**src/rtl/axi_config_pkg.sv**
```systemverilog
// Shared encodings for the AXI config write path.
// Burst/response codes and the front-end state enum.
package axi_config_pkg;

    localparam logic [1:0] BURST_FIXED = 2'b00;
    localparam logic [1:0] BURST_INCR  = 2'b01;
    localparam logic [1:0] BURST_WRAP  = 2'b10;
    localparam logic [1:0] BURST_RSVD  = 2'b11;

    localparam logic [1:0] RESP_OKAY   = 2'b00;
    localparam logic [1:0] RESP_SLVERR = 2'b10;

    typedef enum logic [1:0] {
        ST_IDLE,
        ST_DATA,
        ST_RESP
    } state_e;

    function automatic logic wrap_len_ok(input logic [7:0] len);
        return (len == 8'd1) || (len == 8'd3) ||
               (len == 8'd7) || (len == 8'd15);
    endfunction

endpackage

```
**src/rtl/axi_burst_addr_gen.sv**
```systemverilog
// Next-beat address for an AXI burst (FIXED/INCR/WRAP).
// Purely combinational; shared by writer and future reader.
module axi_burst_addr_gen
    import axi_config_pkg::*;
#(
    parameter int ADDR_WIDTH = 32
) (
    input  logic [ADDR_WIDTH-1:0] addr,
    input  logic [2:0]            size,
    input  logic [7:0]            len,
    input  logic [1:0]            burst,
    output logic [ADDR_WIDTH-1:0] next_addr
);

    logic [ADDR_WIDTH-1:0] step;
    logic [ADDR_WIDTH-1:0] incr_addr;
    logic [ADDR_WIDTH-1:0] wrap_mask;

    // Wrap window is (len+1)<<size; len+1 is a power of two for legal WRAP.
    assign step      = ADDR_WIDTH'(1) << size;
    assign incr_addr = addr + step;
    assign wrap_mask = (ADDR_WIDTH'(len) << size) | (step - ADDR_WIDTH'(1));

    always_comb begin
        next_addr = addr;
        unique case (1'b1)
            burst == BURST_INCR: next_addr = incr_addr;
            burst == BURST_WRAP: next_addr = (addr & ~wrap_mask) |
                                             (incr_addr & wrap_mask);
            default:             next_addr = addr;
        endcase
    end

endmodule

```
**src/rtl/axi_config_wr_burst.sv**
```systemverilog
// AXI4 write-slave front end for the config register bank.
// Splits bursts into single-beat register writes with backpressure.
module axi_config_wr_burst
    import axi_config_pkg::*;
#(
    parameter int                  ADDR_WIDTH   = 32,
    parameter int                  DATA_WIDTH   = 32,
    parameter int                  STRB_WIDTH   = DATA_WIDTH / 8,
    parameter int                  ID_WIDTH     = 8,
    parameter int                  BUSER_ENABLE = 0,
    parameter int                  BUSER_WIDTH  = 1,
    parameter logic [ADDR_WIDTH-1:0] ADDR_BASE  = '0,
    parameter logic [ADDR_WIDTH:0]   ADDR_SPAN  = (ADDR_WIDTH+1)'(4096)
) (
    input  logic                   clk,
    input  logic                   rst_n,
    input  logic [ID_WIDTH-1:0]    s_axi_awid,
    input  logic [ADDR_WIDTH-1:0]  s_axi_awaddr,
    input  logic [7:0]             s_axi_awlen,
    input  logic [2:0]             s_axi_awsize,
    input  logic [1:0]             s_axi_awburst,
    input  logic                   s_axi_awvalid,
    output logic                   s_axi_awready,
    input  logic [DATA_WIDTH-1:0]  s_axi_wdata,
    input  logic [STRB_WIDTH-1:0]  s_axi_wstrb,
    input  logic                   s_axi_wlast,
    input  logic                   s_axi_wvalid,
    output logic                   s_axi_wready,
    output logic [ID_WIDTH-1:0]    s_axi_bid,
    output logic [1:0]             s_axi_bresp,
    output logic [BUSER_WIDTH-1:0] s_axi_buser,
    output logic                   s_axi_bvalid,
    input  logic                   s_axi_bready,
    output logic                   wr,
    output logic [ADDR_WIDTH-1:0]  waddr,
    output logic [DATA_WIDTH-1:0]  wdata,
    output logic [STRB_WIDTH-1:0]  wstrb,
    input  logic                   wr_ready
);

    localparam logic [2:0] SIZE_MAX = 3'($clog2(STRB_WIDTH));

    state_e                state_q, state_d;
    logic                  awready_q;
    logic [ID_WIDTH-1:0]   id_q;
    logic [ADDR_WIDTH-1:0] addr_q;
    logic [7:0]            len_q;
    logic [2:0]            size_q;
    logic [1:0]            burst_q;
    logic [8:0]            cnt_q;
    logic                  err_q;
    logic                  wr_q;
    logic [ADDR_WIDTH-1:0] waddr_q;
    logic [DATA_WIDTH-1:0] wdata_q;
    logic [STRB_WIDTH-1:0] wstrb_q;

    logic                  aw_hs, w_hs, wready_c, bvalid_c;
    logic                  aw_err, beat_ok, in_range, cnt_over, early_last;
    logic [ADDR_WIDTH-1:0] next_addr, size_mask, aligned;
    logic [ADDR_WIDTH:0]   offset;

    axi_burst_addr_gen #(
        .ADDR_WIDTH (ADDR_WIDTH)
    ) u_addr_gen (
        .addr      (addr_q),
        .size      (size_q),
        .len       (len_q),
        .burst     (burst_q),
        .next_addr (next_addr)
    );

    assign aw_err = (s_axi_awburst == BURST_RSVD) ||
                    (s_axi_awsize > SIZE_MAX) ||
                    ((s_axi_awburst == BURST_WRAP) &&
                     !wrap_len_ok(s_axi_awlen));

    // Window check via borrow so a zero base needs no constant compare.
    assign size_mask  = (ADDR_WIDTH'(1) << size_q) - ADDR_WIDTH'(1);
    assign aligned    = addr_q & ~size_mask;
    assign offset     = {1'b0, aligned} - {1'b0, ADDR_BASE};
    assign in_range   = !offset[ADDR_WIDTH] && (offset < ADDR_SPAN);
    assign cnt_over   = cnt_q > {1'b0, len_q};
    assign early_last = s_axi_wlast && (cnt_q != {1'b0, len_q});
    assign beat_ok    = !err_q && in_range && !cnt_over;

    always_ff @(posedge clk or negedge rst_n) begin
        if (!rst_n) state_q <= ST_IDLE;
        else        state_q <= state_d;
    end

    always_comb begin
        state_d  = state_q;
        aw_hs    = 1'b0;
        w_hs     = 1'b0;
        wready_c = 1'b0;
        bvalid_c = 1'b0;
        unique case (state_q)
            ST_IDLE: begin
                aw_hs = s_axi_awvalid && awready_q;
                if (aw_hs) state_d = ST_DATA;
            end
            ST_DATA: begin
                wready_c = !wr_q || wr_ready;
                w_hs     = s_axi_wvalid && wready_c;
                if (w_hs && s_axi_wlast) state_d = ST_RESP;
            end
            ST_RESP: begin
                bvalid_c = !wr_q;
                if (bvalid_c && s_axi_bready) state_d = ST_IDLE;
            end
            default: state_d = ST_IDLE;
        endcase
    end

    always_ff @(posedge clk or negedge rst_n) begin
        if (!rst_n) begin
            awready_q <= 1'b0;
            id_q      <= '0;
            addr_q    <= '0;
            len_q     <= '0;
            size_q    <= '0;
            burst_q   <= '0;
            cnt_q     <= '0;
            err_q     <= 1'b0;
            wr_q      <= 1'b0;
            waddr_q   <= '0;
            wdata_q   <= '0;
            wstrb_q   <= '0;
        end else begin
            awready_q <= (state_d == ST_IDLE);
            if (aw_hs) begin
                id_q    <= s_axi_awid;
                addr_q  <= s_axi_awaddr;
                len_q   <= s_axi_awlen;
                size_q  <= s_axi_awsize;
                burst_q <= s_axi_awburst;
                cnt_q   <= '0;
                err_q   <= aw_err;
            end
            if (w_hs) begin
                addr_q <= next_addr;
                if (cnt_q != 9'h1FF) cnt_q <= cnt_q + 9'd1;
                if (!beat_ok || early_last) err_q <= 1'b1;
            end
            if (w_hs && beat_ok) begin
                wr_q    <= 1'b1;
                waddr_q <= aligned;
                wdata_q <= s_axi_wdata;
                wstrb_q <= s_axi_wstrb;
            end else if (wr_ready) begin
                wr_q <= 1'b0;
            end
        end
    end

    assign s_axi_awready = awready_q;
    assign s_axi_wready  = wready_c;
    assign s_axi_bvalid  = bvalid_c;
    assign s_axi_bid     = id_q;
    assign s_axi_bresp   = err_q ? RESP_SLVERR : RESP_OKAY;
    assign wr            = wr_q;
    assign waddr         = waddr_q;
    assign wdata         = wdata_q;
    assign wstrb         = wstrb_q;

    if (BUSER_ENABLE != 0) begin : g_buser
        assign s_axi_buser = '0;
    end else begin : g_no_buser
        assign s_axi_buser = '0;
    end

endmodule

```
**config.mk**
```make
export PLATFORM = asap7
export DESIGN_NAME = axi_config_wr_burst
export DESIGN_NICKNAME = d
export VERILOG_FILES = /design/src/rtl/axi_config_pkg.sv /design/src/rtl/axi_burst_addr_gen.sv /design/src/rtl/axi_config_wr_burst.sv
export SDC_FILE = /design/constraint.sdc
export NUM_CORES = 1
export LEC_CHECK = 0
export BUFFER_PORTS_ARGS = -buffer_cell BUFx2_ASAP7_75t_R
export CAP_MARGIN = 20
export CORE_MARGIN = 1
export CORE_UTILIZATION = 47
export CORNER = TC
export CTS_CLUSTER_SIZE = 16
export DETAILED_ROUTE_END_ITERATION = 10
export GPL_TIMING_DRIVEN = 0
export PLACE_DENSITY = 0.71
export SLEW_MARGIN = 0
export SYNTH_ARGS = -nofsm -noshare
export SYNTH_HDL_FRONTEND = slang
export SYNTH_SLANG_ARGS = --single-unit
```
**constraint.sdc**
```tcl
# times in ps, capacitances in fF
create_clock -name clk -period 930 [get_ports clk]
set_input_delay 93 -clock clk [delete_from_list [all_inputs] [get_ports clk]]
set_output_delay 93 -clock clk [all_outputs]
set_load 0.5 [all_outputs]
```
**After elaboration in Yosys (flattened, before gate mapping)**

Index checks and enable logic that the tools add are counted.

- Register bits: 135
- Word-level logic and storage cells: 88
- Output and inout port bits: 83

- Add/sub/neg operators: 4
- $lt $le $gt $ge: 3
- Equal/unequal tests: 13
- Muxes and demuxes: 20
- Reduce and logical (&&, ||, !) cells: 26
- Shifts and indexed selects: 2
- Bitwise logic cells: 7

Operator list:

| kind | number |
|---|---|
| 32-bit bitwise AND | 3 |
| 32-bit 2-to-1 mux | 2 |
| 32-bit NOT | 2 |
| 32-bit OR | 2 |
| 32-bit one-hot mux with 2 select lines | 1 |
| 32-bit adder | 1 |
| 32-bit by 13-bit less-than comparator with 1-bit output (second input constant) | 1 |
| 1-bit by 3-bit left shift with 32-bit output (first input constant) | 1 |
| 8-bit by 3-bit left shift with 32-bit output | 1 |
| 32-bit by 1-bit subtractor with 32-bit output (second input constant) | 1 |
| 32-bit by 2-bit subtractor with 32-bit output (second input constant) | 1 |
| 9-bit 2-to-1 mux | 3 |
| 9-bit by 1-bit adder with 9-bit output (second input constant) | 1 |
| 9-bit by 8-bit greater-than comparator with 1-bit output | 1 |
| 1-bit logical AND | 9 |
| 1-bit 2-to-1 mux | 9 |
| 9-bit by 8-bit != test with 1-bit output | 1 |
| 9-bit != test (second input constant) | 1 |
| 2-bit equality test (second input constant) | 4 |
| 8-bit by 1-bit equality test with 1-bit output (second input constant) | 1 |
| 8-bit by 2-bit equality test with 1-bit output (second input constant) | 1 |
| 8-bit by 3-bit equality test with 1-bit output (second input constant) | 1 |
| 8-bit by 4-bit equality test with 1-bit output (second input constant) | 1 |
| 2-bit 2-to-1 mux | 4 |
| other kinds (9) | 22 |

**Longest topological paths before layout**

Gate-level depths: netlist (run 1).

- Depth after elaboration: 11
- Gate-level depth with buffers: 14

**Cells and area by module**

From an unflattened synthesis (run 1), not the netlist that was laid out.

- Cells, all modules: 894
- Area total of the unflattened synthesis: 127.444 µm²

Modules (own cells, without submodules):

| module | sequential area each (µm²) | times used | area an instance (µm²) | cells each |
|---|---|---|---|---|
| axi_config_wr_burst | 51.176 | 1 | 101.112 | 645 |
| axi_burst_addr_gen | 0.000 | 1 | 26.331 | 249 |

**Worst setup path before layout (run 1)**

No wires, ideal clock.

- Path kind: register to register
- Start: reg size_q[0]
- End: reg addr_q[28]
- Stages on the path, launching flop included: 14
- Library setup time: 8.5 ps
- Path slack: 417.6 ps
- Data required time: 921.5 ps
- Data arrival time: 503.9 ps
- Path buffers: 2
- Cells stage by stage: DFFASRHQNx1 > BUFx6f > INVx1 > BUFx2 > OR3x1 > FAx1 > INVx1 > OA21x2 > OA21x2 > OA211x2 > OA33x2 > OR5x1 > OR5x1 > OA211x2

- Word-level cells in the longest chain between the ends: 8
- Elaborated cells on any way between the ends: 11
- Classes of those cells: 2 x add/sub; 2 x shift; 2 x mux; 5 x bitwise

RTL lines:

| item | RTL line | RTL |
|---|---|---|
| from (decl) | axi_config_wr_burst.sv:48 | `logic [2:0] size_q;` |
| from (signal assigned) | axi_config_wr_burst.sv:135 | `size_q <= s_axi_awsize;` |
| 1-bit by 3-bit left shift with 32-bit output | axi_burst_addr_gen.sv:20 | `assign step = ADDR_WIDTH'(1) << size;` |
| 32-bit by 1-bit subtractor with 32-bit output | axi_burst_addr_gen.sv:22 | `assign wrap_mask = (ADDR_WIDTH'(len) << size) \| (step - ADDR_WIDTH'(1));` |
| 32-bit OR | axi_burst_addr_gen.sv:22 |  |
| 32-bit NOT | axi_burst_addr_gen.sv:28 | `burst == BURST_WRAP: next_addr = (addr & ~wrap_mask) \|` |
| 32-bit bitwise AND | axi_burst_addr_gen.sv:28 |  |
| 32-bit OR | axi_burst_addr_gen.sv:28 |  |
| 32-bit one-hot mux with 2 select lines * | axi_burst_addr_gen.sv:26 | `unique case (1'b1)` |
| 32-bit 2-to-1 mux * | axi_config_wr_burst.sv:140 | `if (w_hs) begin` |
| to (signal assigned) | axi_config_wr_burst.sv:133 | `addr_q <= s_axi_awaddr;` |
| to (signal assigned) | axi_config_wr_burst.sv:141 | `addr_q <= next_addr;` |
| to (decl) | axi_config_wr_burst.sv:46 | `logic [ADDR_WIDTH-1:0] addr_q;` |

Mark *: on every way between the ends. The rest lies on a longest branch, timed or not.
A chain may end at the register's enable or synchronous reset.

**Final worst setup path (run 1)**

Ends and elaborated chain as after synthesis.

==> results of run 1 <==
==> synthesized netlist by cell type, drive strengths merged, types with 2 or more instances <==
cell | count | share of area, %
AOI211 | 2 | 0.30
AOI22 | 3 | 0.37
AO221 | 2 | 0.25
DFFASRHQN | 135 | 44
OA31 | 2 | 0.37
AND2 | 61 | 4.7
AND5 | 5 | 0.50
NOR2 | 9 | 0.67
INV | 129 | 4.9
XNOR2 | 12 | 1.6
OR4 | 21 | 1.8
OA33 | 2 | 0.25
OR3 | 45 | 3.4
AND4 | 7 | 0.61
AO32 | 4 | 0.40
OA222 | 6 | 0.90
XOR2 | 4 | 0.55
OR5 | 10 | 1.0
AOI21 | 33 | 3.3
OA21 | 38 | 3.3
AO21 | 105 | 7.9
OAI21 | 13 | 1.3
OAI22 | 4 | 0.50
OA211 | 28 | 2.8
AND3 | 64 | 4.8
OR2 | 18 | 1.3
OA22 | 2 | 0.25
AO22 | 3 | 0.34
NAND2 | 37 | 2.8
BUF | 63 | 4.2
==> worst reg2reg max path: stages, from the launching register on <==
cell	delay, ps
DFFASRHQNx1	68
BUFx6f	29
INVx1	23
BUFx2	40
OR3x1	47
FAx1	39
INVx1	23
OA21x2	28
OA21x2	24
OA211x2	33
OA33x2	49
OR5x1	68
OR5x1	52
OA211x2	37
==> flip-flops by register name, indices dropped and copies added (netlist names) <==
register and cells:
addr_q 32, burst_q 2, cnt_q 9, err_q 1
len_q 8, s_axi_awready 1, s_axi_bid 8, size_q 3
state_q 2, waddr 32, wdata 32, wr 1
wstrb 4
==> cell families after synthesis <==
family | Yosys count | share of synthesized area, %
fa+ha+maj | 2 | 0.2867
flops | 135 | 43.75
xor+xnor | 16 | 2.194
buf+inv | 192 | 9.012
other cells | 2 | 0.07478
compound gates | 249 | 22.87
simple gates | 279 | 21.81
==> path summary, 6_finish.rpt <==
kind	slack, ps	endpoint	from
max	362	addr_q[28]	size_q[0]
min	12	waddr[16]	rst_n
max reg2reg	362	addr_q[28]	size_q[0]
min reg2reg	57	waddr[1]	waddr[1]
max in group asynchronous	774	s_axi_bid[5]	rst_n
min in group clk	18	wr	wr_ready
==> cell type report <==
cell class	instances	area share [%]
buffer	63	3.316
clock buffer	18	2.420
clock inverter	14	1.952
inverter	129	3.884
multi-input combinational	546	37.69
sequential	135	34.96
tap	116	2.311
tie	137	4.093
timing repair buffer	178	9.382
==> through the flow <==
step	utilization, %	instance area, µm²	power [mW]	instances
3_3_place_gp	56.52	139.1	0.6628	1302
2_1_floorplan	-	122.9	0.5942	1010
6_report	59.49	146.4	0.8451	1336
3_5_place_dp	56.89	140.0	0.6667	1304
4_1_cts	59.49	146.4	0.8419	1336
5_1_grt	59.49	146.4	0.8728	1336
==> report_power, final <==
part / leakage [nW] / internal (mW) / total [mW] / switching (mW)
clock: 7.30 / 0.0892 / 0.176 / 0.0870
combinational: 84.3 / 0.211 / 0.442 / 0.231
sequential: 21.9 / 0.187 / 0.227 / 0.0401
==> per-layer routing <==
layer	GRT usage, %	vias to the layer above
M1	-	3511
M7	0	-
M2	26.99	5297
M6	0	0
M3	21.71	727
M4	3.054	89
M5	2.130	2
==> cell usage in the layout (no fill, tap or decap), types with 9 or more instances in the layout <==
| cell type | instances |
|---|---|
| BUFx2 | 232 |
| DFFASRHQNx1 | 135 |
| TIEHIx1 | 135 |
| INVx1 | 127 |
| AO21x1 | 105 |
| AND3x1 | 64 |
| AND2x2 | 59 |
| OR3x1 | 45 |
| OA21x2 | 38 |
| NAND2x1 | 37 |
| AOI21x1 | 33 |
| OA211x2 | 28 |
| OR4x1 | 21 |
| OR2x2 | 18 |
| BUFx10 | 16 |
| OAI21x1 | 13 |
| XNOR2x2 | 12 |
| OR5x1 | 10 |
| NOR2x1 | 9 |
==> flow_summary.toml, run 1 <==
[run_status]
status = "finished, final reports clean"

[placed_design]
dp_hpwl_um = 2186
gp_congestion = 0.5695
placement.io_buffers = 176
place_ws_ps = 376.1

[yosys]
yosysUniqueCellTypes = 43
synthCells = 875
yosysSeqAreaShare_pct = 43.75
yosys_warnings = 1
async_flop_share_pct = 100.0
syn_area_um2 = 117.0
synth_seq_cells = 135
syn_area_per_cell_um2 = 0.1337
synth_ff_type = "DFFASRHQNx1"

[setup_path]
path_delay_family = "compound AO/OA/AOI/OAI gates"
slowest_stage = "DFFASRHQNx1"
crit_cells = 13
max_stage_delay_ps = 68
cp.required_ps = 1007
crit_fanout = 10
cp.buffers_inverters = 4
worstSetupEndpointType = "flop"
reg2reg_depth = 13
start_kind = "flop"
critical_path_arrival_ps = 645
path_cells = "BUFx6f -> INVx1 -> BUFx2 -> OR3x1 -> FAx1 -> INVx1 -> OA21x2 -> OA21x2 -> OA211x2 -> OA33x2 -> OR5x1 -> OR5x1 -> OA211x2"
worstSetupPathType = "reg2reg"

[layout]
multiInputGateArea_um2 = 55.17
nets = 1304
num_antenna_cells = 0
area_growth_pct = 25.15
final_layout_size_suffix_gt1_share_pct = 36.97
seqCellArea_um2 = 51.18
fillCellCount = 1392

[flow_run]
cap_violations = 0

[cts]
clk_latency_ps = 88
cts_tree = "built"
clockBufferDepth = 2
cts_setup_buffers = 0
path_clk_slew_ps = 20
cts_root_buf = "BUFx4"
numCtsBuffers = 17
htree_levels = 4
post_cts_resized = 0
hold_buffers = 0
numClockSinks = 135

[global_route]
grt_pass1_vias = 8633
grt_usage_pct = 10.97
grt_max_degree = 57
overflow = 0
grt_pass1_wl_um = 4488

[timing]
period_share_pct = 61.02
rsz0062_at_grt = "false"
worst_hold_slack_ps = 11.92
hold_viol_final = 0
skew_ps = 8.018
setup_viol = 0
max_slew_margin_pct = 68.61
layout_min_cycle_time_ps = 567.5
setup_slack_ps = 362.5
tns_ps = 0
slew_viol_final = 0
worst_slew_pin_slew_ps = 100.4
max_freq_ghz = 1.762

[floorplanning]
die_width_um = 17.78
coreArea_um2 = 246.1
initial_core_util_pct = 47.54
rows = 58
die_y_um = 17.78
die_area_um2 = 316.0
ios = 179

[drt]
wl_m4_um = 337
viasPerCell = 7.205
dr.pass1.iters = 4
dr_wl_m3_um = 1390
drt_iter0_drc = 230
routedWlPerCell_um = 2.175
totalWireLength_um = 2906
drc = 0
drtAntennaViolNets = 0
m2_length_um = 1114
vias = 9626

[power_and_ir_drop]
leakagePower_nw = 113.5
p_per_area_mw_per_mm2 = 5773
ir_drop_mv = 1.884

[min_path]
hold_path_class = "in2async"
(Power assumes the default switching activity.)
==> inputs of run 2 (changes only) <==
--- a/config.mk
+++ b/config.mk
@@ -13,7 +13,7 @@
 export CTS_CLUSTER_SIZE = 16
 export DETAILED_ROUTE_END_ITERATION = 10
 export GPL_TIMING_DRIVEN = 0
-export PLACE_DENSITY = 0.71
+export PLACE_DENSITY = 0.73
 export SLEW_MARGIN = 0
 export SYNTH_ARGS = -nofsm -noshare
 export SYNTH_HDL_FRONTEND = slang
==> constraint.sdc (replaced) <==
# times in ps, capacitances in fF
create_clock -name clk -period 450 [get_ports clk]
set_input_delay 45 -clock clk [delete_from_list [all_inputs] [get_ports clk]]
set_output_delay 45 -clock clk [all_outputs]
set_load 0.5 [all_outputs]
==> run 2 against run 1 <==
The run now ends with negative setup slack unresolved; largest cell class unchanged; combinational power grew 120%; die area is the same; critical path depth is the same; total power grew 110%; flip-flop and latch count is the same; hold slack lost 8.5 ps.
==> flow_summary.toml, run 2 (synthesis gave the netlist of run 1 again) <==
[timing]
max_freq_ghz = 2.095
worst_hold_slack_ps = 3.472
slew_viol_final = 0
rsz0062_at_grt = "true"
period_share_pct = 106.1
layout_min_cycle_time_ps = 477.4
setup_slack_ps = -27.36
setup_viol = 11
worst_slew_pin_slew_ps = 127.3
max_slew_margin_pct = 60.23
hold_viol_final = 0
tns_ps = -171.1
skew_ps = 6.025

[setup_path]
critical_path_arrival_ps = 554
worstSetupPathType = "reg2reg"
worstSetupEndpointType = "flop"
cp.buffers_inverters = 4
path_delay_family = "compound AO/OA/AOI/OAI gates"
path_cells = "BUFx6f -> BUFx12f -> OR2x2 -> FAx1 -> INVx1 -> OA21x2 -> OA21x2 -> OA211x2 -> OA33x2 -> OR5x1 -> BUFx6f -> OR3x1 -> OA211x2"
start_kind = "flop"
r2r_end = "addr_q[26]"
reg2reg_from = "size_q[0]"
max_stage_delay_ps = 70
cp.required_ps = 526
crit_fanout = 4
slowest_stage = "DFFASRHQNx1"
reg2reg_depth = 13
ff2ff_setup_slack_ps = -27

[floorplanning]
ios = 179
initial_core_util_pct = 47.54
rows = 58
die_y_um = 17.78
die_width_um = 17.78
coreArea_um2 = 246.1
die_area_um2 = 316.0

[layout]
area_growth_pct = 31.52
fin_cells = 1435
final_common_cell = "BUFx2"
final_cell_mix = "BUFx2, DFFASRHQNx1, TIEHIx1"
final_layout_size_suffix_gt1_share_pct = 41.93
fillCellCount = 1303
num_antenna_cells = 0
design_area_um2 = 153.8
nets = 1403

[cts]
cts_root_buf = "BUFx4"
numCtsBuffers = 17
clk_latency_ps = 85
htree_levels = 4
numClockSinks = 135
path_clk_slew_ps = 18
clockBufferDepth = 2
cts_tree = "built"

[run_status]
violations = "negative setup slack"
status = "complete, but fails checks"

[placed_design]
placed_cell_area_um2 = 140.5
gp_congestion = 0.5847
placement.io_buffers = 176
dp_cells = 1304
dp_hpwl_um = 2175

[min_path]
hold_path_class = "in2reg"
hold_end = "addr_q[17]"
holdPathStages = 3
worstHoldStart = "s_axi_awaddr[17]"

[global_route]
overflow = 0
grt_max_degree = 57
grt_pass1_vias = 8993
grt_pass1_wl_um = 4619
grt_usage_pct = 11.25

[drt]
drc = 0
viasPerCell = 6.948
drtAntennaViolNets = 0
totalWireLength_um = 2956
drt_iter0_drc = 211
routedWlPerCell_um = 2.060
dr.pass1.iters = 4
vias = 9970

[power_and_ir_drop]
p_per_area_mw_per_mm2 = 11530
ir_drop_mv = 4.128
p_total_mw = 1.774
leakagePower_nw = 121.7

[flow_run]
cap_violations = 0
==> run 2: what timing repair did <==
action,CTS,global route
setup buffers,10,2
hold endpoints to repair,104,12
hold buffers,83,7
resized for setup,5,1
pin swaps,10,5
endpoints found under the setup margin,13,13
==> run 2: layer usage <==
layer	track usage [%]	up-vias	routed length, µm
M6	0	0	0
M4	3.495	81	406
M3	22.19	796	1403
M7	0	-	0
M5	2.308	0	66
M2	27.34	5384	1080
M1	-	3709	-
==> run 2: tightest hold or removal path, cell delays in order <==
cell and delay (ps):
BUFx2 15, AO21x1 22, AO22x1 21
==> run 2: layout make-up <==
class	count	area [µm²]	area share (%)
plain buffers	61	4.899	3.184
clock inverters	15	2.683	1.744
repair buffers	279	21.32	13.86
tie cells	137	5.992	3.895
well taps	116	3.383	2.199
multi-input cells	546	55.24	35.91
flip-flops and latches	135	51.18	33.26
clock buffers	17	3.368	2.189
inverters	129	5.788	3.762
==> run 2: power by group <==
group	internal, mW	switching (mW)
registers	0.386	0.0832
clock network	0.177	0.176
logic	0.464	0.487
total	1.03	0.747
==> run 2: worst max path at each step <==
stage | from | end | slack [ps] | cells past startpoint
2_1_floorplan | size_q[0] | addr_q[28] | -34 | 13
3_3_place_gp | size_q[0] | addr_q[28] | -66 | 13
5_1_grt | size_q[0] | addr_q[26] | -35 | 13
4_1_cts | size_q[0] | addr_q[26] | -27 | 13
6_report | size_q[0] | addr_q[26] | -27 | 13
3_5_place_dp | size_q[0] | addr_q[28] | -70 | 13
==> run 2: stage by stage <==
stage | utilization (%) | worst slack (ps)
after global routing | 62.52 | -35.06
after CTS | 62.27 | -27.40
after floorplan | - | -34.16
after global placement | 56.72 | -65.74
final | 62.52 | -27.36
after detailed placement | 57.09 | -70.47
==> inputs of run 3 (changes only) <==
--- a/config.mk
+++ b/config.mk
@@ -13,8 +13,8 @@
 export CTS_CLUSTER_SIZE = 16
 export DETAILED_ROUTE_END_ITERATION = 10
 export GPL_TIMING_DRIVEN = 0
-export PLACE_DENSITY = 0.73
-export SLEW_MARGIN = 0
+export PLACE_DENSITY = 0.71
+export SLEW_MARGIN = 20
 export SYNTH_ARGS = -nofsm -noshare
 export SYNTH_HDL_FRONTEND = slang
 export SYNTH_SLANG_ARGS = --single-unit
==> constraint.sdc (replaced) <==
# times in ps, capacitances in fF
create_clock -name clk -period 595 [get_ports clk]
set_input_delay 59.5 -clock clk [delete_from_list [all_inputs] [get_ports clk]]
set_output_delay 59.5 -clock clk [all_outputs]
set_load 0.5 [all_outputs]
==> run 3 against run 2 <==
The run now ends clean; hold slack worse by 0.062 ps; combinational power is 27% lower; fmax is 16% lower; cell count is 5.4% lower; count of clock-buffer cells in the layout is 1 higher; clock skew is 1.8 ps higher; critical endpoint is now addr_q[28]; largest power group unchanged.
==> flow_summary.toml, run 3 (synthesis gave the netlist of run 1 again) <==
[power_and_ir_drop]
power_switching_mw = 0.5611
p_total_mw = 1.323
p_per_area_mw_per_mm2 = 8945
p_sw_share_pct = 42.40
internal_power_mw = 0.7621
leakagePower_nw = 114.9
ir_drop_mv = 2.668
p_seq_share_pct = 26.8
pwr-share-comb_pct = 52.5
p_clk_share_pct = 20.7

[global_route]
grt_pass1_vias = 8649
grt_pass1_wl_um = 4540
grt_max_degree = 57
overflow = 0
grt_usage_pct = 11.13

[layout]
final_cell_mix = "BUFx2, DFFASRHQNx1, TIEHIx1"
fillCellCount = 1430
design_area_um2 = 147.9
final_common_cell = "BUFx2"
final_layout_size_suffix_gt1_share_pct = 38.03
fin_cells = 1357
area_growth_pct = 26.47
num_antenna_cells = 0
nets = 1325

[cts]
cts_tree = "built"
path_clk_slew_ps = 18
post_cts_resized = 0
clockBufferDepth = 2
clk_latency_ps = 88
cts_root_buf = "BUFx4"
numCtsBuffers = 17
numClockSinks = 135
htree_levels = 4

[timing]
max_slew_margin_pct = 58.61
rsz0062_at_grt = "false"
hold_viol_final = 0
tns_ps = 0
skew_ps = 7.786
slew_viol_final = 0
setup_viol = 0
worst_slew_pin_slew_ps = 132.5
max_freq_ghz = 1.761
layout_min_cycle_time_ps = 567.8
period_share_pct = 95.43
setup_slack_ps = 27.21

[floorplanning]
die_area_um2 = 316.0
die_width_um = 17.78
initial_core_util_pct = 47.54
ios = 179
coreArea_um2 = 246.1
rows = 58
die_y_um = 17.78

[drt]
routedWlPerCell_um = 2.161
dr.pass1.iters = 4
vias = 9627
viasPerCell = 7.094
drt_iter0_drc = 227
drtAntennaViolNets = 0
drc = 0
totalWireLength_um = 2932

[run_status]
status = "finished, final reports clean"

[setup_path]
cp.required_ps = 673
worstSetupPathType = "reg2reg"
critical_path_arrival_ps = 646
crit_fanout = 10
worstSetupEndpointType = "flop"
start_kind = "flop"

[placed_design]
dp_hpwl_um = 2189
gp_congestion = 0.5695
place_ws_ps = 40.02
placed_cell_area_um2 = 140.0
placement.io_buffers = 176
dp_cells = 1304

[min_path]
hold_path_class = "in2reg"

[flow_run]
cap_violations = 0
==> run 3: changes by cell type in the layout (fill, tap and decap cells not counted), sizes merged <==
cell | previous run | this run
BUF | 357 | 280
INV | 139 | 137
CKINVDC | 5 | 6
==> run 3: final timing paths <==
check                                 from            to  slack (ps)  cells after the start
setup reg to reg                 size_q[0]    addr_q[28]          27                     13
min in group asynchronous            rst_n      cnt_q[2]          15                      4
setup / recovery                 size_q[0]    addr_q[28]          27                     13
max in group asynchronous            rst_n  s_axi_bid[4]         461                      6
hold reg to reg                   waddr[0]      waddr[0]          57                      1
hold / removal             s_axi_wdata[24]     wdata[24]           3                      3
==> run 3: final cells by class <==
class	count	area, µm²	area share, %
multi-input combinational	546	55.17	37.29
sequential	135	51.18	34.59
timing repair buffer	199	15.28	10.33
tie	137	5.992	4.050
inverter	129	5.686	3.844
buffer	63	4.855	3.282
clock buffer	18	3.543	2.395
tap	116	3.383	2.286
clock inverter	14	2.858	1.932
==> run 3: stage by stage <==
stage	utilization (%)	hold slack, ps
global placement	56.52	57.93
global route	60.12	0.2107
floorplan	-	38.34
CTS	60.00	1.690
detailed placement	56.90	58.13
finish	60.12	3.410
==> run 3: timing repair <==
item / 4_1_cts / 5_1_grt
endpoints found under the hold margin: 42 / 4
hold buffers: 17 / 4
setup buffers: 0 / 0
==> run 3: power groups by stage <==
stage                     clock [mW]  combinational [mW]  sequential, mW
after global placement             0               0.677           0.359
after detailed placement           0               0.685           0.358
final                          0.274               0.695           0.354
after CTS                      0.277               0.688           0.354
after floorplan                    0               0.582           0.347
after global routing           0.285               0.724           0.358
==> run 3: routing by layer <==
layer  part of all wire [%]  GRT usage (%)  wire length [µm]  up-vias
M5                      2.6          2.549                75        0
M1                        -              -                 -     3553
M7                        0              0                 0        -
M6                        0              0                 0        0
M2                       38          27.81              1110     5242
M3                       47          21.35              1379      740
M4                       12          3.176               365       92
==> run 3: worst max-delay path, stage by stage, from the launching register on <==
cell,delay (ps)
DFFASRHQNx1,67
BUFx6f,28
INVx1,22
BUFx2,40
OR3x1,46
FAx1,39
INVx1,23
OA21x2,28
OA21x2,24
OA211x2,33
OA33x2,49
OR5x1,67
OR5x1,51
OA211x2,37
